This design was run with a modified .lib file in place of the original IHP SG13G2 PDK's. Gate delays, capacitances and power were changed (see the excerpt below), so these are not the results of the original IHP SG13G2. The PDK's .lef, .gds and wire RC files are unchanged.

## src/rtl/muldiv_sequencer.sv

```systemverilog
// muldiv_sequencer: iterative MULT/MULTU/DIV/DIVU unit owning the HI/LO pair.
// Shift-add multiply and restoring divide both run WIDTH iterations on a
// shared pair of working registers; signs are stripped on issue and
// re-applied in a single fix-up cycle before HI/LO are written.
module muldiv_sequencer #(
    parameter int WIDTH = 32
) (
    input  logic             clk,
    input  logic             rst_n,
    input  logic             start,
    input  logic [1:0]       op,
    input  logic [WIDTH-1:0] src_a,
    input  logic [WIDTH-1:0] src_b,
    input  logic             rd_req,
    input  logic             hi_we,
    input  logic             lo_we,
    input  logic [WIDTH-1:0] wdata,
    input  logic             flush,
    output logic [WIDTH-1:0] hi,
    output logic [WIDTH-1:0] lo,
    output logic             busy,
    output logic             done,
    output logic             stall_out
);

    localparam int CNT_W = (WIDTH > 1) ? $clog2(WIDTH) : 1;
    localparam logic [CNT_W-1:0] CNT_LAST = CNT_W'(WIDTH - 1);

    typedef enum logic [1:0] {
        S_IDLE = 2'b00,
        S_RUN  = 2'b01,
        S_FIX  = 2'b10
    } state_t;

    state_t           r_state;
    state_t           w_next_state;
    logic             r_busy;
    logic             r_done;
    logic [CNT_W-1:0] r_cnt;
    logic [1:0]       r_op;
    logic             r_sign_a;
    logic             r_sign_b;
    logic             r_div0;
    logic [WIDTH-1:0] r_a_raw;
    logic [WIDTH-1:0] r_work_hi;
    logic [WIDTH-1:0] r_work_lo;
    logic [WIDTH-1:0] r_opnd_b;
    logic [WIDTH-1:0] r_hi;
    logic [WIDTH-1:0] r_lo;

    // FSM control strobes
    logic             w_accept;
    logic             w_iter;
    logic             w_fix;
    logic             w_mt_ok;

    // Issue-time operand conditioning
    logic             w_is_signed;
    logic             w_neg_a;
    logic             w_neg_b;
    logic [WIDTH-1:0] w_mag_a;
    logic [WIDTH-1:0] w_mag_b;

    // Iteration datapath
    logic [WIDTH-1:0] w_addend;
    logic [WIDTH:0]   w_sum;
    logic [WIDTH:0]   w_shift;
    logic             w_ge;
    logic [WIDTH-1:0] w_rem_sub;
    logic [WIDTH-1:0] w_work_hi_nxt;
    logic [WIDTH-1:0] w_work_lo_nxt;

    // Fix-up results
    logic [2*WIDTH-1:0] w_prod;
    logic [2*WIDTH-1:0] w_prod_fix;
    logic [WIDTH-1:0]   w_quot_fix;
    logic [WIDTH-1:0]   w_rem_fix;
    logic [WIDTH-1:0]   w_res_hi;
    logic [WIDTH-1:0]   w_res_lo;

    assign hi        = r_hi;
    assign lo        = r_lo;
    assign busy      = r_busy;
    assign done      = r_done;
    assign stall_out = r_busy & (start | rd_req | hi_we | lo_we);

    // State register; busy is registered alongside so it tracks RUN/FIX exactly
    always_ff @(posedge clk) begin
        if (!rst_n) begin
            r_state <= S_IDLE;
            r_busy  <= 1'b0;
        end else begin
            r_state <= w_next_state;
            r_busy  <= (w_next_state != S_IDLE);
        end
    end

    // Next-state logic and per-state control strobes; flush overrides everything
    always_comb begin
        w_next_state = r_state;
        w_accept     = 1'b0;
        w_iter       = 1'b0;
        w_fix        = 1'b0;
        w_mt_ok      = 1'b0;
        case (r_state)
            S_IDLE: begin
                if (flush) begin
                    w_next_state = S_IDLE;
                end else begin
                    w_mt_ok = 1'b1;
                    if (start) begin
                        w_accept     = 1'b1;
                        w_next_state = S_RUN;
                    end else begin
                        w_next_state = S_IDLE;
                    end
                end
            end
            S_RUN: begin
                if (flush) begin
                    w_next_state = S_IDLE;
                end else begin
                    w_iter = 1'b1;
                    if (r_cnt == CNT_LAST) begin
                        w_next_state = S_FIX;
                    end else begin
                        w_next_state = S_RUN;
                    end
                end
            end
            S_FIX: begin
                if (flush) begin
                    w_next_state = S_IDLE;
                end else begin
                    w_fix        = 1'b1;
                    w_next_state = S_IDLE;
                end
            end
            default: begin
                w_next_state = S_IDLE;
            end
        endcase
    end

    // Strip signs on issue: signed ops work on magnitudes, unsigned on raw bits
    always_comb begin
        w_is_signed = ~op[0];
        w_neg_a     = w_is_signed & src_a[WIDTH-1];
        w_neg_b     = w_is_signed & src_b[WIDTH-1];
        if (w_neg_a) begin
            w_mag_a = -src_a;
        end else begin
            w_mag_a = src_a;
        end
        if (w_neg_b) begin
            w_mag_b = -src_b;
        end else begin
            w_mag_b = src_b;
        end
    end

    // One iteration: right-shifting shift-add multiply or left-shifting restoring divide
    always_comb begin
        w_addend  = r_work_lo[0] ? r_opnd_b : {WIDTH{1'b0}};
        w_sum     = {1'b0, r_work_hi} + {1'b0, w_addend};
        w_shift   = {r_work_hi, r_work_lo[WIDTH-1]};
        w_ge      = (w_shift >= {1'b0, r_opnd_b});
        // The partial remainder is always below the divisor, so the low WIDTH bits suffice
        w_rem_sub = w_shift[WIDTH-1:0] - r_opnd_b;
        if (r_op[1]) begin
            w_work_hi_nxt = w_ge ? w_rem_sub : w_shift[WIDTH-1:0];
            w_work_lo_nxt = {r_work_lo[WIDTH-2:0], w_ge};
        end else begin
            w_work_hi_nxt = w_sum[WIDTH:1];
            w_work_lo_nxt = {w_sum[0], r_work_lo[WIDTH-1:1]};
        end
    end

    // Re-apply signs; divide by zero bypasses the datapath result entirely
    always_comb begin
        w_prod = {r_work_hi, r_work_lo};
        if (r_sign_a ^ r_sign_b) begin
            w_prod_fix = -w_prod;
            w_quot_fix = -r_work_lo;
        end else begin
            w_prod_fix = w_prod;
            w_quot_fix = r_work_lo;
        end
        if (r_sign_a) begin
            w_rem_fix = -r_work_hi;
        end else begin
            w_rem_fix = r_work_hi;
        end
        if (r_op[1]) begin
            if (r_div0) begin
                w_res_hi = r_a_raw;
                w_res_lo = {WIDTH{1'b1}};
            end else begin
                w_res_hi = w_rem_fix;
                w_res_lo = w_quot_fix;
            end
        end else begin
            w_res_hi = w_prod_fix[2*WIDTH-1:WIDTH];
            w_res_lo = w_prod_fix[WIDTH-1:0];
        end
    end

    // Operand capture, iteration registers, architectural HI/LO and done pulse
    always_ff @(posedge clk) begin
        if (!rst_n) begin
            r_cnt     <= {CNT_W{1'b0}};
            r_op      <= 2'b00;
            r_sign_a  <= 1'b0;
            r_sign_b  <= 1'b0;
            r_div0    <= 1'b0;
            r_a_raw   <= {WIDTH{1'b0}};
            r_work_hi <= {WIDTH{1'b0}};
            r_work_lo <= {WIDTH{1'b0}};
            r_opnd_b  <= {WIDTH{1'b0}};
            r_hi      <= {WIDTH{1'b0}};
            r_lo      <= {WIDTH{1'b0}};
            r_done    <= 1'b0;
        end else begin
            r_done <= w_fix;
            if (w_accept) begin
                r_cnt     <= {CNT_W{1'b0}};
                r_op      <= op;
                r_sign_a  <= w_neg_a;
                r_sign_b  <= w_neg_b;
                r_div0    <= op[1] & (src_b == {WIDTH{1'b0}});
                r_a_raw   <= src_a;
                r_work_hi <= {WIDTH{1'b0}};
                // Divide shifts the dividend out of LO; multiply shifts the multiplier out
                if (op[1]) begin
                    r_work_lo <= w_mag_a;
                    r_opnd_b  <= w_mag_b;
                end else begin
                    r_work_lo <= w_mag_b;
                    r_opnd_b  <= w_mag_a;
                end
            end else if (w_iter) begin
                r_cnt     <= r_cnt + {{(CNT_W-1){1'b0}}, 1'b1};
                r_work_hi <= w_work_hi_nxt;
                r_work_lo <= w_work_lo_nxt;
            end
            // An MTHI/MTLO issued with start lands now and is overwritten at FIX
            if (w_fix) begin
                r_hi <= w_res_hi;
                r_lo <= w_res_lo;
            end else if (w_mt_ok) begin
                if (hi_we) begin
                    r_hi <= wdata;
                end
                if (lo_we) begin
                    r_lo <= wdata;
                end
            end
        end
    end

endmodule

```

## config.mk

```make
export PLATFORM = ihp-sg13g2
export DESIGN_NAME = muldiv_sequencer
export DESIGN_NICKNAME = d
export VERILOG_FILES = /design/src/rtl/muldiv_sequencer.sv
export SDC_FILE = /design/constraint.sdc
export NUM_CORES = 1
export LEC_CHECK = 0
export ABC_AREA = 0
export BUFFER_PORTS_ARGS = -buffer_cell sg13g2_buf_2
export CAP_MARGIN = 40
export CORE_MARGIN = 25
export CORE_UTILIZATION = 45
export DETAILED_ROUTE_END_ITERATION = 6
export LIB_FILES = /design/modified/sg13g2_stdcell_typ_1p20V_25C.lib
export PLACE_DENSITY = 0.66
export SETUP_SLACK_MARGIN = 0.05
export SLEW_MARGIN = 25
export SYNTH_ARGS = -nofsm -noshare
export SYNTH_HDL_FRONTEND = slang
export SYNTH_SLANG_ARGS = --single-unit
export TNS_END_PERCENT = 5
```

## constraint.sdc

```tcl
create_clock -name clk -period 3.6 [get_ports clk]
set_input_delay 0.54 -clock clk [delete_from_list [all_inputs] [get_ports clk]]
set_output_delay 0.54 -clock clk [all_outputs]
set_load 0.1 [all_outputs]
```

## ihp-sg13g2_excerpts/config.mk

```make
# From ihp-sg13g2/config.mk (excerpt)
# A value set with ?= is a default, which the design's own settings replace.
export DONT_USE_CELLS += \
sg13g2_lgcp_1 \
sg13g2_sighold \
sg13g2_slgcp_1 \
sg13g2_dfrbp_2
export IO_PLACER_V ?= Metal2
export IO_PLACER_H ?= Metal3
export MIN_ROUTING_LAYER    ?= Metal2
export MAX_ROUTING_LAYER    ?= Metal5
```

## ihp-sg13g2_excerpts/tech.lef

```lef
# From ihp-sg13g2/lef/sg13g2_tech.lef (excerpt)
LAYER Metal2
  TYPE ROUTING ;
  DIRECTION VERTICAL ;
  PITCH 0.48 ;
  WIDTH 0.20 ;
END Metal2
LAYER Metal3
  TYPE ROUTING ;
  DIRECTION HORIZONTAL ;
  PITCH 0.42 ;
  WIDTH 0.20 ;
END Metal3
LAYER Metal4
  TYPE ROUTING ;
  DIRECTION VERTICAL ;
  PITCH 0.48 ;
  WIDTH 0.20 ;
END Metal4
LAYER Metal5
  TYPE ROUTING ;
  DIRECTION HORIZONTAL ;
  PITCH 0.42 ;
  WIDTH 0.20 ;
END Metal5
# From ihp-sg13g2/lef/sg13g2_stdcell.lef (excerpt)
SITE CoreSite
  CLASS CORE ;
  SIZE 0.48 BY 3.78 ;
END CoreSite
```

## ihp-sg13g2_excerpts/setRC.tcl

```tcl
# From ihp-sg13g2/setRC.tcl (excerpt)
# Resistance in kohm and capacitance in pF, per um of wire. Final timing uses extracted values instead.
set_layer_rc -layer Metal2 -resistance 2.53519E-03 -capacitance 1.69121E-04
set_layer_rc -layer Metal3 -resistance 1.54329E-03 -capacitance 1.82832E-04
set_layer_rc -layer Metal4 -resistance 6.31424E-04 -capacitance 1.66454E-04
set_layer_rc -layer Metal5 -resistance 6.84051E-04 -capacitance 8.57431E-05
set_wire_rc -signal -resistance 2.07259E-03 -capacitance 1.73072E-04
set_wire_rc -clock -resistance 2.48603E-03 -capacitance 1.44812E-04
```

## ihp-sg13g2_excerpts/modified/cells.lib

```liberty
/* modified .lib: these are not the original PDK's values */
/* Excerpt of the modified library that the flow read. It holds, for a selection of cell families,
   the type with the most total area after synthesis (run 1). Some cells of the worst setup path
   after layout (run 1) are included. Delay tables are given for some arcs of that path, cut to the
   rows and columns near its slews and loads. Of an arc's conditions, only those that set its delay
   on the path are kept. Further tables are examples, with their first few index points only. Other
   cells, attributes and tables are omitted. */
/* /design/modified/sg13g2_stdcell_typ_1p20V_25C.lib (modified) */
library (sg13g2_stdcell_typ_1p20V_25C) {
  delay_model : table_lookup;
  capacitive_load_unit (1,pf);
  leakage_power_unit : "1pW";
  time_unit : "1ns";
  voltage_unit : "1V";
  input_threshold_pct_fall : 50;
  input_threshold_pct_rise : 50;
  nom_voltage : 1.2;
  output_threshold_pct_fall : 50;
  output_threshold_pct_rise : 50;
  slew_lower_threshold_pct_fall : 20;
  slew_lower_threshold_pct_rise : 20;
  slew_upper_threshold_pct_fall : 80;
  slew_upper_threshold_pct_rise : 80;
  power_lut_template (POWER_7x7ds1) {
    variable_1 : input_transition_time;
    variable_2 : total_output_net_capacitance;
  }
  lu_table_template (TIMING_DELAY_7x7ds1) {
    variable_1 : input_net_transition;
    variable_2 : total_output_net_capacitance;
  }
  power_lut_template (passive_POWER_7x1ds1) {
    variable_1 : input_transition_time;
  }
  cell (sg13g2_a21oi_1) {
    area : 9.072;
    cell_leakage_power : 217.506;
    pin (Y) {
      direction : "output";
      function : "!((A1*A2)+B1)";
    }
    pin (A1) {
      direction : "input";
      capacitance : 0.00322489;
      rise_capacitance : 0.00319493;
      fall_capacitance : 0.00325485;
    }
    pin (A2) {
      direction : "input";
      capacitance : 0.00326295;
      rise_capacitance : 0.00331253;
      fall_capacitance : 0.00321338;
    }
    pin (B1) {
      direction : "input";
      capacitance : 0.00307977;
      rise_capacitance : 0.00315522;
      fall_capacitance : 0.00300434;
    }
  }
  cell (sg13g2_a221oi_1) {
    area : 14.5152;
    pin (Y) {
      direction : "output";
      function : "!((A1*A2)+(B1*B2)+C1)";
      timing () {
        related_pin : "B2";
        timing_sense : negative_unate;
        timing_type : combinational;
        when : "(A1 * !A2 * B1 * !C1)";
        cell_rise (TIMING_DELAY_7x7ds1) {
          index_1 ("0.0966, 0.174, 0.3294");
          index_2 ("0.001, 0.0234, 0.039");
          values ( \
            "0.144443, 0.357845, 0.503687", \
            "0.166938, 0.386201, 0.53222", \
            "0.201463, 0.440948, 0.589646" \
          );
        }
      }
    }
    pin (A1) {
      direction : "input";
      capacitance : 0.00317421;
      rise_capacitance : 0.00314714;
      fall_capacitance : 0.00320128;
    }
    pin (A2) {
      direction : "input";
      capacitance : 0.00321264;
      rise_capacitance : 0.00326431;
      fall_capacitance : 0.00316098;
    }
    pin (B1) {
      direction : "input";
      capacitance : 0.00312925;
      rise_capacitance : 0.00312034;
      fall_capacitance : 0.00313815;
    }
    pin (B2) {
      direction : "input";
      capacitance : 0.00323203;
      rise_capacitance : 0.00330122;
      fall_capacitance : 0.00316286;
    }
    pin (C1) {
      direction : "input";
      capacitance : 0.00305581;
      rise_capacitance : 0.00313871;
      fall_capacitance : 0.00297292;
    }
  }
  cell (sg13g2_and2_1) {
    area : 9.072;
    cell_leakage_power : 302.742;
    pin (X) {
      direction : "output";
      function : "(A*B)";
      timing () {
        related_pin : "A";
        timing_sense : positive_unate;
        timing_type : combinational;
        cell_rise (TIMING_DELAY_7x7ds1) {
          index_1 ("0.0186, 0.0966");
          index_2 ("0.001, 0.0234, 0.039");
          values ( \
            "0.08022, 0.163449, 0.21633", \
            "0.11917, 0.203576, 0.256365" \
          );
        }
      }
    }
    pin (A) {
      direction : "input";
      capacitance : 0.00277139;
      rise_capacitance : 0.00277336;
      fall_capacitance : 0.00276941;
    }
    pin (B) {
      direction : "input";
      capacitance : 0.00276437;
      rise_capacitance : 0.00282256;
      fall_capacitance : 0.00270619;
    }
  }
  cell (sg13g2_buf_1) {
    area : 7.2576;
    cell_leakage_power : 154.444;
    pin (X) {
      direction : "output";
      function : "A";
    }
    pin (A) {
      direction : "input";
      capacitance : 0.00226339;
      rise_capacitance : 0.00229273;
      fall_capacitance : 0.00223405;
    }
  }
  cell (sg13g2_buf_2) {
    area : 9.072;
    pin (X) {
      direction : "output";
      function : "A";
      timing () {
        related_pin : "A";
        timing_sense : positive_unate;
        timing_type : combinational;
        cell_fall (TIMING_DELAY_7x7ds1) {
          index_1 ("0.0966, 0.174, 0.3294");
          index_2 ("0.001, 0.0468");
          values ( \
            "0.103168, 0.169758", \
            "0.128453, 0.197061", \
            "0.164124, 0.237776" \
          );
        }
      }
    }
    pin (A) {
      direction : "input";
      capacitance : 0.00261926;
      rise_capacitance : 0.002663;
      fall_capacitance : 0.00257552;
    }
  }
  cell (sg13g2_dfrbpq_1) {
    area : 48.9888;
    cell_leakage_power : 1220.13;
    pin (Q) {
      direction : "output";
      function : "IQ";
      timing () {
        related_pin : "CLK";
        timing_sense : non_unate;
        timing_type : rising_edge;
        cell_fall (TIMING_DELAY_7x7ds1) {
          index_1 ("0.0186, 0.0966, 0.174");
          index_2 ("0.001, 0.0234");
          values ( \
            "0.195942, 0.26558", \
            "0.243705, 0.313503", \
            "0.275815, 0.345576" \
          );
        }
      }
    }
    pin (CLK) {
      direction : "input";
      capacitance : 0.00365598;
      rise_capacitance : 0.00391954;
      fall_capacitance : 0.00334848;
      internal_power () {
        rise_power (passive_POWER_7x1ds1) {
          index_1 ("0.0186, 0.0966");
          values ( \
            "0.0140294, 0.0135388" \
          );
        }
      }
    }
    pin (D) {
      direction : "input";
      capacitance : 0.0018739;
      rise_capacitance : 0.00186058;
      fall_capacitance : 0.00188723;
    }
    pin (RESET_B) {
      direction : "input";
      capacitance : 0.00671439;
      rise_capacitance : 0.0067275;
      fall_capacitance : 0.00670346;
    }
    ff (IQ,IQN) {
      clear : "RESET_B'";
      clocked_on : "CLK";
      next_state : "D";
    }
  }
  cell (sg13g2_inv_1) {
    area : 5.4432;
    cell_leakage_power : 108.996;
    pin (Y) {
      direction : "output";
      function : "!(A)";
      timing () {
        related_pin : "A";
        timing_sense : negative_unate;
        timing_type : combinational;
        cell_rise (TIMING_DELAY_7x7ds1) {
          index_1 ("0.0186, 0.0966");
          index_2 ("0.001, 0.0234, 0.039");
          values ( \
            "0.0176856, 0.0730113, 0.110198", \
            "0.0342567, 0.109546, 0.148214" \
          );
        }
      }
    }
    pin (A) {
      direction : "input";
      capacitance : 0.00355564;
      rise_capacitance : 0.00361981;
      fall_capacitance : 0.00349148;
    }
  }
  cell (sg13g2_mux2_1) {
    area : 18.144;
    cell_leakage_power : 317.777;
    pin (X) {
      direction : "output";
      function : "(!S*A0)+(S*A1)";
      timing () {
        related_pin : "A0";
        timing_sense : positive_unate;
        timing_type : combinational;
        cell_rise (TIMING_DELAY_7x7ds1) {
          index_1 ("0.0186, 0.0966");
          index_2 ("0.001, 0.0234, 0.039");
          values ( \
            "0.1112, 0.2106, 0.27308", \
            "0.161187, 0.261055, 0.32367" \
          );
        }
      }
    }
    pin (A0) {
      direction : "input";
      capacitance : 0.0035313;
      rise_capacitance : 0.00358522;
      fall_capacitance : 0.00347736;
    }
    pin (A1) {
      direction : "input";
      capacitance : 0.00366345;
      rise_capacitance : 0.00371716;
      fall_capacitance : 0.00360975;
    }
    pin (S) {
      direction : "input";
      capacitance : 0.00641389;
      rise_capacitance : 0.00647267;
      fall_capacitance : 0.00635512;
    }
  }
  cell (sg13g2_nand2_1) {
    area : 7.2576;
    cell_leakage_power : 90.9951;
    pin (Y) {
      direction : "output";
      function : "!(A*B)";
      internal_power () {
        related_pin : "B";
        rise_power (POWER_7x7ds1) {
          index_1 ("0.0186, 0.0966, 0.174");
          index_2 ("0.001, 0.0234, 0.039");
          values ( \
            "0.00203324, 0.00218702, 0.0021613", \
            "0.00187423, 0.00204513, 0.00205055", \
            "0.00199549, 0.00198085, 0.00201953" \
          );
        }
      }
    }
    pin (A) {
      direction : "input";
      capacitance : 0.0032611;
      rise_capacitance : 0.00330823;
      fall_capacitance : 0.00321397;
    }
    pin (B) {
      direction : "input";
      capacitance : 0.00336528;
      rise_capacitance : 0.00349851;
      fall_capacitance : 0.00323203;
    }
  }
  cell (sg13g2_nand3b_1) {
    area : 12.7008;
    pin (Y) {
      direction : "output";
      function : "!(!A_N*B*C)";
      timing () {
        related_pin : "C";
        timing_sense : negative_unate;
        timing_type : combinational;
        cell_fall (TIMING_DELAY_7x7ds1) {
          index_1 ("0.174, 0.3294, 0.6408");
          index_2 ("0.001, 0.0234");
          values ( \
            "0.13047, 0.323876", \
            "0.160323, 0.38128", \
            "0.199741, 0.47674" \
          );
        }
      }
    }
    pin (A_N) {
      direction : "input";
      capacitance : 0.00251149;
      rise_capacitance : 0.00254535;
      fall_capacitance : 0.00247763;
    }
    pin (B) {
      direction : "input";
      capacitance : 0.00335959;
      rise_capacitance : 0.00347903;
      fall_capacitance : 0.00324014;
    }
    pin (C) {
      direction : "input";
      capacitance : 0.00337852;
      rise_capacitance : 0.0035156;
      fall_capacitance : 0.00324144;
    }
  }
  cell (sg13g2_nor2_1) {
    area : 7.2576;
    cell_leakage_power : 174.969;
    pin (Y) {
      direction : "output";
      function : "!(A+B)";
    }
    pin (A) {
      direction : "input";
      capacitance : 0.00386166;
      rise_capacitance : 0.00382547;
      fall_capacitance : 0.00389786;
    }
    pin (B) {
      direction : "input";
      capacitance : 0.00370721;
      rise_capacitance : 0.00380082;
      fall_capacitance : 0.00361358;
    }
  }
  cell (sg13g2_nor2_2) {
    area : 10.8864;
    pin (Y) {
      direction : "output";
      function : "!(A+B)";
      timing () {
        related_pin : "B";
        timing_sense : negative_unate;
        timing_type : combinational;
        cell_rise (TIMING_DELAY_7x7ds1) {
          index_1 ("0.0186, 0.0966");
          index_2 ("0.0234, 0.039");
          values ( \
            "0.157914, 0.23051", \
            "0.211855, 0.286081" \
          );
        }
      }
    }
    pin (A) {
      direction : "input";
      capacitance : 0.00737022;
      rise_capacitance : 0.00731215;
      fall_capacitance : 0.00742828;
    }
    pin (B) {
      direction : "input";
      capacitance : 0.00711749;
      rise_capacitance : 0.00730392;
      fall_capacitance : 0.00693104;
    }
  }
  cell (sg13g2_o21ai_1) {
    area : 9.072;
    cell_leakage_power : 216.554;
    pin (Y) {
      direction : "output";
      function : "!((A1+A2)*B1)";
      timing () {
        related_pin : "A1";
        timing_sense : negative_unate;
        timing_type : combinational;
        cell_rise (TIMING_DELAY_7x7ds1) {
          index_1 ("0.0186, 0.0966, 0.174");
          index_2 ("0.001, 0.0234, 0.039");
          values ( \
            "0.0648363, 0.216918, 0.321054", \
            "0.0924879, 0.248351, 0.352762", \
            "0.110467, 0.275252, 0.380045" \
          );
        }
      }
      internal_power () {
        related_pin : "B1";
        rise_power (POWER_7x7ds1) {
          index_1 ("0.0186, 0.0966");
          index_2 ("0.001, 0.0234");
          values ( \
            "0.00134639, 0.00175468", \
            "0.00122446, 0.00156704" \
          );
        }
      }
    }
    pin (A1) {
      direction : "input";
      capacitance : 0.00323669;
      rise_capacitance : 0.00332561;
      fall_capacitance : 0.00314776;
    }
    pin (A2) {
      direction : "input";
      capacitance : 0.00320698;
      rise_capacitance : 0.00338644;
      fall_capacitance : 0.00302751;
    }
    pin (B1) {
      direction : "input";
      capacitance : 0.00308124;
      rise_capacitance : 0.00316764;
      fall_capacitance : 0.00299485;
    }
  }
  cell (sg13g2_or4_1) {
    area : 14.5152;
    cell_leakage_power : 156.377;
    pin (X) {
      direction : "output";
      function : "(A+B+C+D)";
      timing () {
        related_pin : "C";
        timing_sense : positive_unate;
        timing_type : combinational;
        cell_fall (TIMING_DELAY_7x7ds1) {
          index_1 ("0.0186, 0.0966");
          index_2 ("0.001, 0.0234");
          values ( \
            "0.171225, 0.260463", \
            "0.197621, 0.287517" \
          );
        }
      }
    }
    pin (A) {
      direction : "input";
      capacitance : 0.00263961;
      rise_capacitance : 0.00265304;
      fall_capacitance : 0.00262617;
    }
    pin (B) {
      direction : "input";
      capacitance : 0.00254709;
      rise_capacitance : 0.0025829;
      fall_capacitance : 0.0025113;
    }
    pin (C) {
      direction : "input";
      capacitance : 0.00251368;
      rise_capacitance : 0.00256568;
      fall_capacitance : 0.00246169;
    }
    pin (D) {
      direction : "input";
      capacitance : 0.00242994;
      rise_capacitance : 0.0025363;
      fall_capacitance : 0.00232357;
    }
  }
  cell (sg13g2_tiehi) {
    area : 7.2576;
    cell_leakage_power : 74.3246;
    pin (L_HI) {
      direction : "output";
      function : "1";
    }
  }
  cell (sg13g2_xnor2_1) {
    area : 14.5152;
    cell_leakage_power : 401.22;
    pin (Y) {
      direction : "output";
      function : "!(A^B)";
      timing () {
        related_pin : "A";
        timing_sense : positive_unate;
        timing_type : combinational;
        when : "B";
        cell_fall (TIMING_DELAY_7x7ds1) {
          index_1 ("0.174, 0.3294");
          index_2 ("0.001, 0.0234");
          values ( \
            "0.197864, 0.34597", \
            "0.249035, 0.39879" \
          );
        }
      }
    }
    pin (A) {
      direction : "input";
      capacitance : 0.00725211;
      rise_capacitance : 0.00729492;
      fall_capacitance : 0.00720929;
    }
    pin (B) {
      direction : "input";
      capacitance : 0.00656392;
      rise_capacitance : 0.0065914;
      fall_capacitance : 0.00653644;
    }
  }
}
```

(results with the modified .lib)
The excerpt's cells in the synthesized netlist (run 1)
{ "synth_cell_usage": {"columns": ["cell_type", "n", "area_um2"], "rows": [
  ["dfrbpq_1", 205, 10042.7],
  ["o21ai_1", 310, 2812.3],
  ["nand2_1", 384, 2786.9],
  ["xnor2_1", 188, 2728.9],
  ["buf_1", 334, 2424.0],
  ["a21oi_1", 266, 2413.2],
  ["nor2_1", 239, 1734.6],
  ["a221oi_1", 96, 1393.5],
  ["mux2_1", 38, 689.5],
  ["and2_1", 68, 616.9],
  ["inv_1", 79, 430.0],
  ["nand3b_1", 28, 355.6],
  ["or4_1", 17, 246.8],
  ["buf_2", 26, 235.9],
  ["nor2_2", 4, 43.5],
  ["tiehi", 1, 7.3],
  ["other types (17)", 513, 5659.4],
  ["all cells", 2796, 34620.9]
]} }

Worst setup path after layout (run 1), arc by arc
Extracted parasitics: loads include the wires, and delays are computed at the effective capacitance, not at the whole load.
{ "layout_launch": {"path_type": "reg2reg", "launch_clock_arrival_ns": 0.3387} }
{ "layout_arcs": {"columns": ["cell_type", "arc", "edge_in_out", "wire_delay_in_ns", "in_slew_ns", "fanout", "output_load_pF", "cell_delay_ns"], "rows": [
  ["dfrbpq_1", "CLK -> Q", "rise -> fall", 0.0000, 0.0309, 2, 0.0068, 0.2217],
  ["or4_1", "A -> X", "fall -> fall", 0.0000, 0.0384, 2, 0.0170, 0.2623],
  ["nor3_2", "B -> Y", "fall -> rise", 0.0004, 0.0910, 2, 0.0083, 0.1919],
  ["nand4_1", "A -> Y", "rise -> fall", 0.0001, 0.1643, 1, 0.0056, 0.1796],
  ["buf_2", "A -> X", "fall -> fall", 0.0001, 0.1480, 2, 0.0224, 0.1513],
  ["nor4_2", "C -> Y", "fall -> rise", 0.0007, 0.0523, 2, 0.0110, 0.2574],
  ["nand4_1", "B -> Y", "rise -> fall", 0.0001, 0.2552, 1, 0.0038, 0.1997],
  ["buf_2", "A -> X", "fall -> fall", 0.0000, 0.1372, 2, 0.0182, 0.1417],
  ["or3_1", "C -> X", "fall -> fall", 0.0005, 0.0456, 2, 0.0070, 0.1468],
  ["or4_1", "C -> X", "fall -> fall", 0.0001, 0.0463, 2, 0.0137, 0.2312],
  ["nor4_2", "C -> Y", "fall -> rise", 0.0002, 0.0801, 2, 0.0084, 0.2467],
  ["nand3b_1", "C -> Y", "rise -> fall", 0.0001, 0.2421, 1, 0.0095, 0.2214],
  ["buf_8", "A -> X", "fall -> fall", 0.0001, 0.1534, 7, 0.0672, 0.1502],
  ["buf_16", "A -> X", "fall -> fall", 0.0024, 0.0465, 3, 0.0173, 0.0840],
  ["nor2_2", "B -> Y", "fall -> rise", 0.0002, 0.0214, 4, 0.0274, 0.1785],
  ["nor2_2", "B -> Y", "rise -> fall", 0.0004, 0.2143, 1, 0.0078, 0.1164],
  ["xnor2_1", "A -> Y", "fall -> fall", 0.0000, 0.2134, 1, 0.0056, 0.2413],
  ["a221oi_1", "B2 -> Y", "fall -> rise", 0.0001, 0.1068, 1, 0.0055, 0.1906]
]} }
{ "layout_path_end": {"arrival_ns": 3.7570, "required_ns": 3.7530, "slack_ns": -0.0040} }

(results with the modified .lib)
==> results of run 1 <==
-- cells by family (layout without fill, tap and decap cells) --
| family | count (synthesis) | in the layout |
|---|---|---|
| and+or+nand+nor | 1102 | 1102 |
| AOI/OAI and AO/OA | 733 | 733 |
| buffers and inverters | 447 | 720 |
| xor gates and xnor gates | 270 | 270 |
| DFF | 205 | 205 |
| muxes | 38 | 38 |
| other | 1 | 205 |
-- flip-flops by register name, indices dropped and copies added (netlist names), 2 cells and up --
| signal | cells |
|---|---|
| hi | 32 |
| lo | 32 |
| r_a_raw | 32 |
| r_opnd_b | 32 |
| r_work_hi | 32 |
| r_work_lo | 32 |
| r_cnt | 5 |
| r_state | 2 |
-- per-stage QoR --
stage	total power (W)	setup TNS (ns)	setup WS (ns)	instance area, sq um	hold slack, ns
after floorplan	0.00506	0	0.0531	36100	0.355
after global placement	0.00542	-0.0606	-0.0606	38000	0.371
after detailed placement	0.00544	-0.475	-0.110	38000	0.376
after CTS	0.00705	0	0.0213	39400	0.387
after global routing	0.00730	-1.20	-0.119	39900	0.386
final	0.00711	-0.00402	-0.00402	39900	0.388
-- power by group --
part / internal, W / switching [W]
clock network: 0.000837 / 0.000807
logic: 0.000388 / 0.000909
registers: 0.00408 / 0.0000847
total: 0.00530 / 0.00180
-- routing by layer --
layer / wire (um) / vias up / part of all wire [%] / GRT usage (%)
Metal2: 45900 / 9569 / 45 / 26.2
Metal3: 50200 / 845 / 50 / 21.4
Metal5: 204 / - / 0.20 / 0
Metal4: 4940 / 32 / 4.9 / 0.335
Metal1: - / 10300 / - / -
-- worst min-delay path by stage --
| stage | to | slack, ns |
|---|---|---|
| final | r_a_raw[19] | 0.39 |
| after global placement | r_a_raw[24] | 0.37 |
| after CTS | r_a_raw[19] | 0.39 |
| after detailed placement | r_a_raw[19] | 0.38 |
| after global routing | r_a_raw[20] | 0.39 |
| after floorplan | r_a_raw[10] | 0.36 |
-- worst max-delay path: stages, from the launching register on --
cell and delay, ns:
dfrbpq_1 0.22, or4_1 0.26, nor3_2 0.19, nand4_1 0.18, buf_2 0.15, nor4_2 0.26
nand4_1 0.20, buf_2 0.14, or3_1 0.15, or4_1 0.23, nor4_2 0.25, nand3b_1 0.22
buf_8 0.15, buf_16 0.08, nor2_2 0.18, nor2_2 0.12, xnor2_1 0.24, a221oi_1 0.19
-- what timing repair did --
| action | 4_1_cts | 5_1_grt |
|---|---|---|
| setup buffers | 1 | 17 |
| resized for setup | 5 | 55 |
| cloned | 0 | 0 |
| setup endpoints to repair | 10 | 46 |
| pin swaps | 3 | 40 |
-- layout make-up --
cell class,instances,area share (%)
clock buffers,33,3.48
repair buffers,607,12.3
clock inverters,1,0.0273
tie cells,205,3.73
flip-flops and latches,205,25.2
inverters,79,1.08
multi-input cells,2143,54.1
-- placed cells by master (no fill, tap or decap), types with 38 or more instances in the layout --
master and n:
dfrbpq_1 201, and2_1 68, a221oi_1 96, inv_1 79, nand2_1 382, buf_1 390
nand2b_1 107, o21ai_1 310, xnor2_1 188, a21oi_1 262, nor3_1 55, mux2_1 38
tiehi 205, buf_2 209, nand3_1 48, nor2_1 230, a22oi_1 40, xor2_1 82
==> metrics.cfg, run 1 <==
[global_routing]
grt_max_degree = 9
grt_overflow = 0
grt_util_all_layers_pct = 11.9
antenna_found_initial = 0
grt_pass1_wl_mm = 148
grt_pass1_vias = 20200

[detailed_routing]
via_per_inst = 6.34
ant_nets = 0
firstDrtPassIters = 5
first_iter_violations = 1506
drc = 0
wl_mm = 101
vias = 20800
wl_per_cell_um = 30.9

[synth]
synthSimpleGateAreaFrac_pct = 27.2
synth.most_common_cell = nand2_1
synth.mux.area_fraction_pct = 1.99
yosys.area.top_type = dfrbpq_1
synth_common_cells = nand2_1 (384), buf_1 (334), o21ai_1 (310), a21oi_1 (266), nor2_1 (239)
synth_comb_area_leader = simple AND/OR/NAND/NOR gates
synth-main-ff-cell = dfrbpq_1
netlist.area_leader.share_pct = 29.0
ys_warn_count = 1
ys_types = 33
ys_seq_area_share_pct = 29.0
synth_area_leaders = dfrbpq_1 (29%), o21ai_1 (8.1%), nand2_1 (8.0%)
postSynthAreaPerCell_sq_um = 12.4
netlist_area_sq_um = 34600
syn_inst = 2796
ys_seq_elements = 205
synth_compound_area_share_pct = 21.1
synth_xor_area_share_pct = 11.3

[finish]
final_util_pct = 53.0
num-nets-final = 3377
antenna_cells = 0
area_growth_pct = 15.1
drive_gt1_share_pct = 9.35
stdcell_count = 3273
multi_input_area_sq_um = 21600
regArea_sq_um = 10100
fill_cells = 4506

[placement]
placed_cells = 3221
dp_hpwl_mm = 85.1
io_buffers = 171
gp_congestion = 0.555

[cts]
root_buffer = buf_8
clk_pin_slew_ns = 0.03
hold_buffers = 0
clk-insertion-delay-late_ns = 0.35
cts_buffers = 31
clock_path_buffers = 3
tritoncts = done
cts_sinks = 205
cts-htree-levels = 2

[critical_path]
required_ns = 3.75
cp.arrival_ns = 3.76
cp-start-kind = flop
rr_worst_depth = 17
worstPathMaxFanout = 7
crit_end = hi[11]
regToRegStartpoint = r_work_lo[3]
regToRegSetupSlack_ns = -0.004
cp-end-kind = flop
reg2reg_to = hi[11]
path_class = flop to flop
startpoint = r_work_lo[3]

[floorplanning]
core_sq_um = 75200
num_rows = 72
die_area_sq_um = 107000
die_h_um = 327
die_w_um = 327
start_util_pct = 46.0
pin_count = 172
tap-cell-count = 0

[hold_path]
hp-class = flop to flop
worstHoldStart = r_a_raw[19]
min_path_cells = 2

[sta]
min_period_over_period_pct = 100
timing.final.ws_setup_ns = -0.00402
tightest_slew_ns = 0.882
finalCriticalPeriod_ns = 3.60
hold_viol = 0
slew_headroom_pct = 64.8
max_freq_ghz = 0.277
rsz0062_at_grt = yes
drv_fanout = 0
finalClockSkew_ns = 0.0162
setup_viol = 1
finalMaxSlewViolations = 0

[outcome]
status = complete, but fails checks
violations = setup timing

[pwr]
p_leak_nw = 3280
power_density_nw_per_um2 = 178
peakVddDrop_uv = 9710

[flow_run]
drv_cap = 0

(Power assumes the default switching activity.)
==> run 2, diff against run 1 <==
--- a/config.mk
+++ b/config.mk
@@ -8,7 +8,7 @@
 export ABC_AREA = 0
 export BUFFER_PORTS_ARGS = -buffer_cell sg13g2_buf_2
 export CAP_MARGIN = 40
-export CORE_MARGIN = 25
+export CORE_MARGIN = 20
 export CORE_UTILIZATION = 45
 export DETAILED_ROUTE_END_ITERATION = 6
 export LIB_FILES = /design/modified/sg13g2_stdcell_typ_1p20V_25C.lib
(results with the modified .lib)
==> metrics.cfg, run 2 (same netlist as run 1, synthesis figures left out) <==
[placement]
gp_congestion = 0.567  ; was 0.555
io_buffers = 171  ; unchanged
post-place-ws_ns = -0.0645  ; was -0.110 ns
dp_hpwl_mm = 78.6  ; was 85.1 mm

[floorplanning]
num_rows = 72  ; unchanged
die_w_um = 317  ; was 327 um
die_h_um = 317  ; was 327 um
start_util_pct = 45.9  ; was 46.0%
core_sq_um = 75400  ; was 75200 sq um
pin_count = 172  ; unchanged
tap-cell-count = 0  ; unchanged
die_area_sq_um = 101000  ; was 107000 sq um

[cts]
cts_buffers = 31  ; unchanged
clock_path_buffers = 3  ; unchanged
cts_sinks = 205  ; unchanged
cts-htree-levels = 2  ; unchanged
clk-insertion-delay-late_ns = 0.34  ; was 0.35 ns
tritoncts = done  ; unchanged
clk_pin_slew_ns = 0.03  ; about the same
root_buffer = buf_8  ; unchanged

[global_routing]
grt_max_degree = 9  ; unchanged
grt_overflow = 0  ; unchanged
use_metal2_pct = 23.9  ; was 26.2%
grt_pass1_wl_mm = 140  ; was 148 mm
metal3_usage_pct = 22.3  ; was 21.4%
antenna_found_initial = 0  ; unchanged
busiest_layer = Metal2  ; unchanged
grt_util_all_layers_pct = 11.7  ; was 11.9%
grt_pass1_vias = 20200  ; about the same
grtUsagemetal4_pct = 0.159  ; was 0.335%

[sta]
min_period_over_period_pct = 97.5  ; was 100%
finalMaxSlewViolations = 0  ; unchanged
finalCriticalPeriod_ns = 3.51  ; was 3.60 ns
rsz0062_at_grt = yes  ; unchanged
timing.final.ws_setup_ns = 0.0901  ; was -0.00402 ns
hold_viol = 0  ; unchanged
finalClockSkew_ns = 0.0117  ; was 0.0162 ns
drv_fanout = 0  ; unchanged
slew_headroom_pct = 72.4  ; was 64.8%
tightest_slew_ns = 0.692  ; was 0.882 ns
max_freq_ghz = 0.285  ; was 0.277 GHz
setup_tns_ns = 0  ; was -0.00402 ns
setup_viol = 0  ; was 1

[critical_path]
cp_cell_sequence = or4_1 -> nor3_2 -> nand4_1 -> buf_2 -> nor4_2 -> buf_2 -> nand4_1 -> buf_2 -> or3_1 -> or4_1 -> nor4_2 -> nand3b_1 -> buf_4 -> buf_16 -> buf_1 -> nor3_2 -> nor2_1 -> xnor2_1 -> a221oi_1  ; was or4_1 -> nor3_2 -> nand4_1 -> buf_2 -> nor4_2 -> nand4_1 -> buf_2 -> or3_1 -> or4_1 -> nor4_2 -> nand3b_1 -> buf_8 -> buf_16 -> nor2_2 -> nor2_2 -> xnor2_1 -> a221oi_1
regToRegStartpoint = r_work_lo[2]  ; was r_work_lo[3]
critical_path.slowest_cell = or4_1  ; unchanged
crit_path_frequent_cell = buf_2
path_class = flop to flop  ; unchanged
cp-start-kind = flop  ; unchanged
startpoint = r_work_lo[2]  ; was r_work_lo[3]
required_ns = 3.75  ; about the same
worstPathMaxFanout = 8  ; was 7
critPathMaxStageDelay_ns = 0.31  ; was 0.26 ns
cp.arrival_ns = 3.66  ; was 3.76 ns
cp-end-kind = flop  ; unchanged

[detailed_routing]
via_per_inst = 6.24  ; was 6.34
ant_nets = 0  ; unchanged
first_iter_violations = 1497  ; was 1506
wl_per_cell_um = 28.7  ; was 30.9 um
wl_metal2_mm = 39.8  ; was 45.9 mm
vias = 20200  ; was 20.8k
drc = 0  ; unchanged
firstDrtPassIters = 5  ; unchanged
wl_metal4_mm = 3.61  ; was 4.94 mm
metal3_length_mm = 48.9  ; was 50.2 mm
wl_mm = 93.0  ; was 101 mm

[finish]
final_cell_mix = nand2_1 (384), buf_1 (367), o21ai_1 (310), a21oi_1 (262), nor2_1 (237)  ; was buf_1 (390), nand2_1 (382), o21ai_1 (310), a21oi_1 (262), nor2_1 (230)
final_common_cell = nand2_1  ; was buf_1
antenna_cells = 0  ; unchanged
drive_gt1_share_pct = 8.97  ; was 9.35%
area_growth_pct = 14.3  ; was 15.1%
num-nets-final = 3347  ; was 3377

[hold_path]
worstHoldStart = r_a_raw[17]  ; was r_a_raw[19]
hp-class = flop to flop  ; unchanged

[flow_run]
drv_cap = 0  ; unchanged

[outcome]
status = complete, no violations  ; was complete, but fails checks

[pwr]
p_leak_nw = 3300  ; was 3280 nW
power_density_nw_per_um2 = 178  ; about the same
peakVddDrop_uv = 5430  ; was 9710 uV

run 2: cell count changes in the layout (fill, tap and decap cells not counted), moves of 2 or more:
cell / previous run / this run
nor3_1: 55 / 50
nor2_1: 230 / 237
buf_2: 209 / 203
nor3_2: 14 / 19
nand2_1: 382 / 384
buf_1: 390 / 367
nor2_2: 13 / 6
nor4_2: 16 / 13
nor4_1: 17 / 20
nand2_2: 2 / 0
run 2: metrics by stage:
stage / instance area [sq um] / total power (W) / utilization [%] / hold WS (ns) / instances
3_5_place_dp: 37800 / 0.00540 / 50.2 / 0.380 / 3192
3_3_place_gp: 37800 / 0.00538 / 50.2 / 0.369 / 3192
6_report: 39600 / 0.00704 / 52.5 / 0.386 / 3243
4_1_cts: 39300 / 0.00701 / 52.1 / 0.390 / 3228
2_1_floorplan: 36100 / 0.00506 / - / 0.355 / 3000
5_1_grt: 39600 / 0.00725 / 52.5 / 0.394 / 3243
run 2: layout make-up:
type	instances	area, sq um
sequential	205	10000
inverter	79	430
tie	205	1490
clock inverter	1	10.9
clock buffer	33	1390
timing repair buffer	577	4670
fill	4561	35800
multi-input combinational	2143	21500
run 2: worst max-delay path, delay by kind of cell, from the launching register on:
family                    cells  cell delay (ns)
and+or+nand+nor              11             2.04
buffers and inverters         6             0.70
DFF                           1             0.22
AOI/OAI and AO/OA             1             0.18
xor gates and xnor gates      1             0.17
run 2: path summary, 6_finish.rpt:
check	end	slack, ns	depth (start not counted)
max	hi[2]	0.09	19
min	r_a_raw[17]	0.39	2
max reg2reg	hi[2]	0.09	19
min reg2reg	r_a_raw[17]	0.39	2
run 2: power by group:
group | internal (W) | total [W] | switching [W]
combinational | 0.000380 | 0.00126 | 0.000877
sequential | 0.00408 | 0.00416 | 0.0000801
clock | 0.000836 | 0.00163 | 0.000787
total | 0.00530 | 0.00704 | 0.00174
run 2: what timing repair did:
action | 4_1_cts | 5_1_grt
hold endpoints to repair | 0 | 0
setup buffers | 2 | 15
resized for setup | 2 | 37
pin swaps | 4 | 24
setup endpoints to repair | 16 | 62
hold buffers | 0 | 0
run 2: metal layers:
| metal | up-vias | part of all wire (%) |
|---|---|---|
| Metal1 | 10300 | - |
| Metal5 | - | 0.65 |
| Metal4 | 26 | 3.9 |
| Metal2 | 9259 | 43 |
| Metal3 | 704 | 53 |
==> run 3, diff against run 2 <==
--- a/config.mk
+++ b/config.mk
@@ -5,14 +5,14 @@
 export SDC_FILE = /design/constraint.sdc
 export NUM_CORES = 1
 export LEC_CHECK = 0
-export ABC_AREA = 0
+export ABC_AREA = 1
 export BUFFER_PORTS_ARGS = -buffer_cell sg13g2_buf_2
 export CAP_MARGIN = 40
 export CORE_MARGIN = 20
 export CORE_UTILIZATION = 45
 export DETAILED_ROUTE_END_ITERATION = 6
 export LIB_FILES = /design/modified/sg13g2_stdcell_typ_1p20V_25C.lib
-export PLACE_DENSITY = 0.66
+export PLACE_DENSITY = 0.67
 export SETUP_SLACK_MARGIN = 0.05
 export SLEW_MARGIN = 25
 export SYNTH_ARGS = -nofsm -noshare
(results with the modified .lib)
==> metrics.cfg, run 3 <==
[cts]
cts_buffers = 31  ; unchanged
clk-insertion-delay-late_ns = 0.36  ; was 0.34 ns
tritoncts = done  ; unchanged
cts_sinks = 205  ; unchanged
root_buffer = buf_8  ; unchanged
hold_buffers = 0  ; unchanged
clk_pin_slew_ns = 0.03  ; about the same
clock_path_buffers = 3  ; unchanged
cts-htree-levels = 2  ; unchanged

[critical_path]
rr_worst_depth = 57  ; was 19
cp-start-kind = flop  ; unchanged
critPathMaxStageDelay_ns = 0.25  ; was 0.31 ns
required_ns = 3.78  ; was 3.75 ns
cp-end-kind = flop  ; unchanged
reg2reg_to = hi[17]  ; was hi[2]
regToRegStartpoint = r_work_lo[0]  ; was r_work_lo[2]
critical_path.slowest_cell = dfrbpq_2  ; was or4_1
worstPathMaxFanout = 7  ; was 8
cp.arrival_ns = 4.45  ; was 3.66 ns
regToRegSetupSlack_ns = -0.66  ; was 0.09 ns
crit_path_frequent_cell = inv_2  ; was buf_2
path_class = flop to flop  ; unchanged

[placement]
dp_hpwl_mm = 77.9  ; was 78.6 mm
gp_congestion = 0.561  ; was 0.567
placed_cells = 3412  ; was 3192
place_area_sq_um = 36900  ; was 37800 sq um
io_buffers = 171  ; unchanged

[sta]
min_period_over_period_pct = 118  ; was 97.5%
finalClockSkew_ns = 0.0246  ; was 0.0117 ns
hold_viol = 0  ; unchanged
timing.final.ws_setup_ns = -0.665  ; was 0.0901 ns
slew_headroom_pct = 81.1  ; was 72.4%
finalMaxSlewViolations = 0  ; unchanged
setup_viol = 84  ; was 0
finalCriticalPeriod_ns = 4.26  ; was 3.51 ns
max_freq_ghz = 0.234  ; was 0.285 GHz
whs_ns = 0.357  ; was 0.386 ns
tightest_slew_ns = 0.473  ; was 0.692 ns
drv_fanout = 0  ; unchanged
rsz0062_at_grt = yes  ; unchanged

[pwr]
p_leak_nw = 2980  ; was 3300 nW
power_w = 0.00719  ; was 0.00704 W
power_density_nw_per_um2 = 185  ; was 178 nW/um^2
peakVddDrop_uv = 9210  ; was 5430 uV

[synth]
synth.mux.area_fraction_pct = 0  ; was 1.99%
synth-main-ff-cell = dfrbpq_1  ; unchanged
ys_types = 36  ; was 33
synth_common_cells = nand2_1 (536), inv_1 (401), o21ai_1 (359), a21oi_1 (347), dfrbpq_1 (205)  ; was nand2_1 (384), buf_1 (334), o21ai_1 (310), a21oi_1 (266), nor2_1 (239)
syn_inst = 2743  ; was 2796
synth_area_leaders = dfrbpq_1 (31%), nand2_1 (12%), o21ai_1 (10%)  ; was dfrbpq_1 (29%), o21ai_1 (8.1%), nand2_1 (8.0%)
netlist_area_sq_um = 32600  ; was 34600 sq um
synth_comb_area_leader = compound AO/OA/AOI/OAI gates  ; was simple AND/OR/NAND/NOR gates
ys_warn_count = 1  ; unchanged
yosys.area.top_type = dfrbpq_1  ; unchanged
synth_xor_area_share_pct = 5.08  ; was 11.3%
synthSimpleGateAreaFrac_pct = 22.1  ; was 27.2%
synth.most_common_cell = nand2_1  ; unchanged
ys_seq_elements = 205  ; unchanged
postSynthAreaPerCell_sq_um = 11.9  ; was 12.4 sq um
ys_seq_area_share_pct = 30.8  ; was 29.0%
synth_compound_area_share_pct = 25.6  ; was 21.1%
netlist.area_leader.share_pct = 30.8  ; was 29.0%

[floorplanning]
die_area_sq_um = 95500  ; was 101000 sq um
pin_count = 172  ; unchanged
die_w_um = 309  ; was 317 um
tap-cell-count = 0  ; unchanged
start_util_pct = 45.8  ; was 45.9%
core_sq_um = 71100  ; was 75400 sq um
die_h_um = 309  ; was 317 um
num_rows = 70  ; was 72

[hold_path]
min_path_cells = 2  ; unchanged
min_to = r_a_raw[28]  ; was r_a_raw[17]
hp-class = flop to flop  ; unchanged
worstHoldStart = r_a_raw[28]  ; was r_a_raw[17]

[global_routing]
metal3_usage_pct = 20.1  ; was 22.3%
busiest_layer = Metal2  ; unchanged
antenna_found_initial = 0  ; unchanged
grt_pass1_wl_mm = 139  ; was 140 mm
grtUsagemetal4_pct = 0.681  ; was 0.159%
grt_overflow = 0  ; unchanged
grt_util_all_layers_pct = 12.5  ; was 11.7%
use_metal2_pct = 30.1  ; was 23.9%
grt_max_degree = 9  ; unchanged
grt_pass1_vias = 19800  ; was 20.2k

[finish]
area_growth_pct = 19.2  ; was 14.3%
num-nets-final = 3578  ; was 3347
final_cell_mix = buf_1 (500), nand2_1 (491), inv_1 (385), o21ai_1 (359), a21oi_1 (325)  ; was nand2_1 (384), buf_1 (367), o21ai_1 (310), a21oi_1 (262), nor2_1 (237)
final_area_sq_um = 38800  ; was 39600 sq um
regArea_sq_um = 10100  ; was 10000 sq um
fill_cells = 4388  ; was 4561
multi_input_area_sq_um = 17500  ; was 21500 sq um
final_common_cell = buf_1  ; was nand2_1
stdcell_count = 3474  ; was 3243
antenna_cells = 0  ; unchanged
drive_gt1_share_pct = 12.3  ; was 8.97%

[detailed_routing]
drc = 0  ; unchanged
via_per_inst = 5.93  ; was 6.24
firstDrtPassIters = 5  ; unchanged
ant_nets = 0  ; unchanged
wl_mm = 93.2  ; was 93.0 mm
metal3_length_mm = 41.1  ; was 48.9 mm
wl_per_cell_um = 26.8  ; was 28.7 um
first_iter_violations = 1387  ; was 1497
wl_metal2_mm = 45.0  ; was 39.8 mm
wl_metal4_mm = 6.98  ; was 3.61 mm
vias = 20600  ; was 20.2k

[outcome]
status = complete, but fails checks  ; was complete, no violations
violations = setup timing

[flow_run]
drv_cap = 0  ; unchanged

-- run 3: changes by cell type in the layout (fill, tap and decap cells not counted), moves of 75 or more --
cell     delta
buf_1     +133
inv_1     +306
nand2_1   +107
nand2_2    +90
nand3_1    +75
nor2_1    -168
xnor2_1    -84
-- run 3: kinds of logic after synthesis --
group                  after synthesis
AO/OA/AOI/OAI                      863
buffers and inverters              660
flip-flops                         205
XOR/XNOR                           114
AND/OR/NAND/NOR                    900
other                                1
-- run 3: worst max path at each step --
| stage | from | endpoint | slack (ns) |
|---|---|---|---|
| 3_3_place_gp | src_a[2] | r_work_lo[30] | -0.65 |
| 4_1_cts | r_work_lo[0] | hi[19] | -0.61 |
| 5_1_grt | r_work_lo[0] | hi[25] | -1.05 |
| 3_5_place_dp | src_a[1] | r_work_lo[27] | -0.76 |
| 2_1_floorplan | r_work_lo[0] | hi[1] | -0.35 |
| 6_report | r_work_lo[0] | hi[17] | -0.66 |
-- run 3: worst max-delay path: cells and delay by family, from the launching register on --
kind                   cells  cell delay, ns
AND/OR/NAND/NOR           25            2.08
AO/OA/AOI/OAI              4            0.49
buffers and inverters     28            1.27
flip-flops                 1            0.25
-- run 3: per-stage QoR --
step                TNS [ns]  util (%)  setup WS (ns)
finish                -31.57      54.6         -0.665
detailed placement    -44.49      51.9         -0.759
global placement      -36.01      51.9         -0.646
CTS                   -29.70      54.2         -0.608
global route          -65.74      54.6          -1.05
floorplan             -17.35         -         -0.353
-- run 3: power by group --
part | internal [W] | switching (W)
sequential | 0.00410 | 0.0000752
combinational | 0.000391 | 0.000947
clock | 0.000837 | 0.000831
-- run 3: per-layer routing --
metal | vias up | share of wire [%]
Metal1 | 10300 | -
Metal5 | - | 0.085
Metal3 | 871 | 44
Metal2 | 9428 | 48
Metal4 | 10 | 7.5
-- run 3: layout make-up --
class                      count  area share [%]
clock buffer                  33            3.57
clock inverter                 1          0.0280
inverter                     435            6.53
multi-input combinational   1877            45.0
sequential                   205            25.9
tie                          205            3.83
timing repair buffer         718            15.1
-- run 3: repair_timing --
item,4_1_cts,5_1_grt
setup buffers,9,19
gates resized for setup,31,41
pin swaps,25,33
endpoints found under the setup margin,87,94
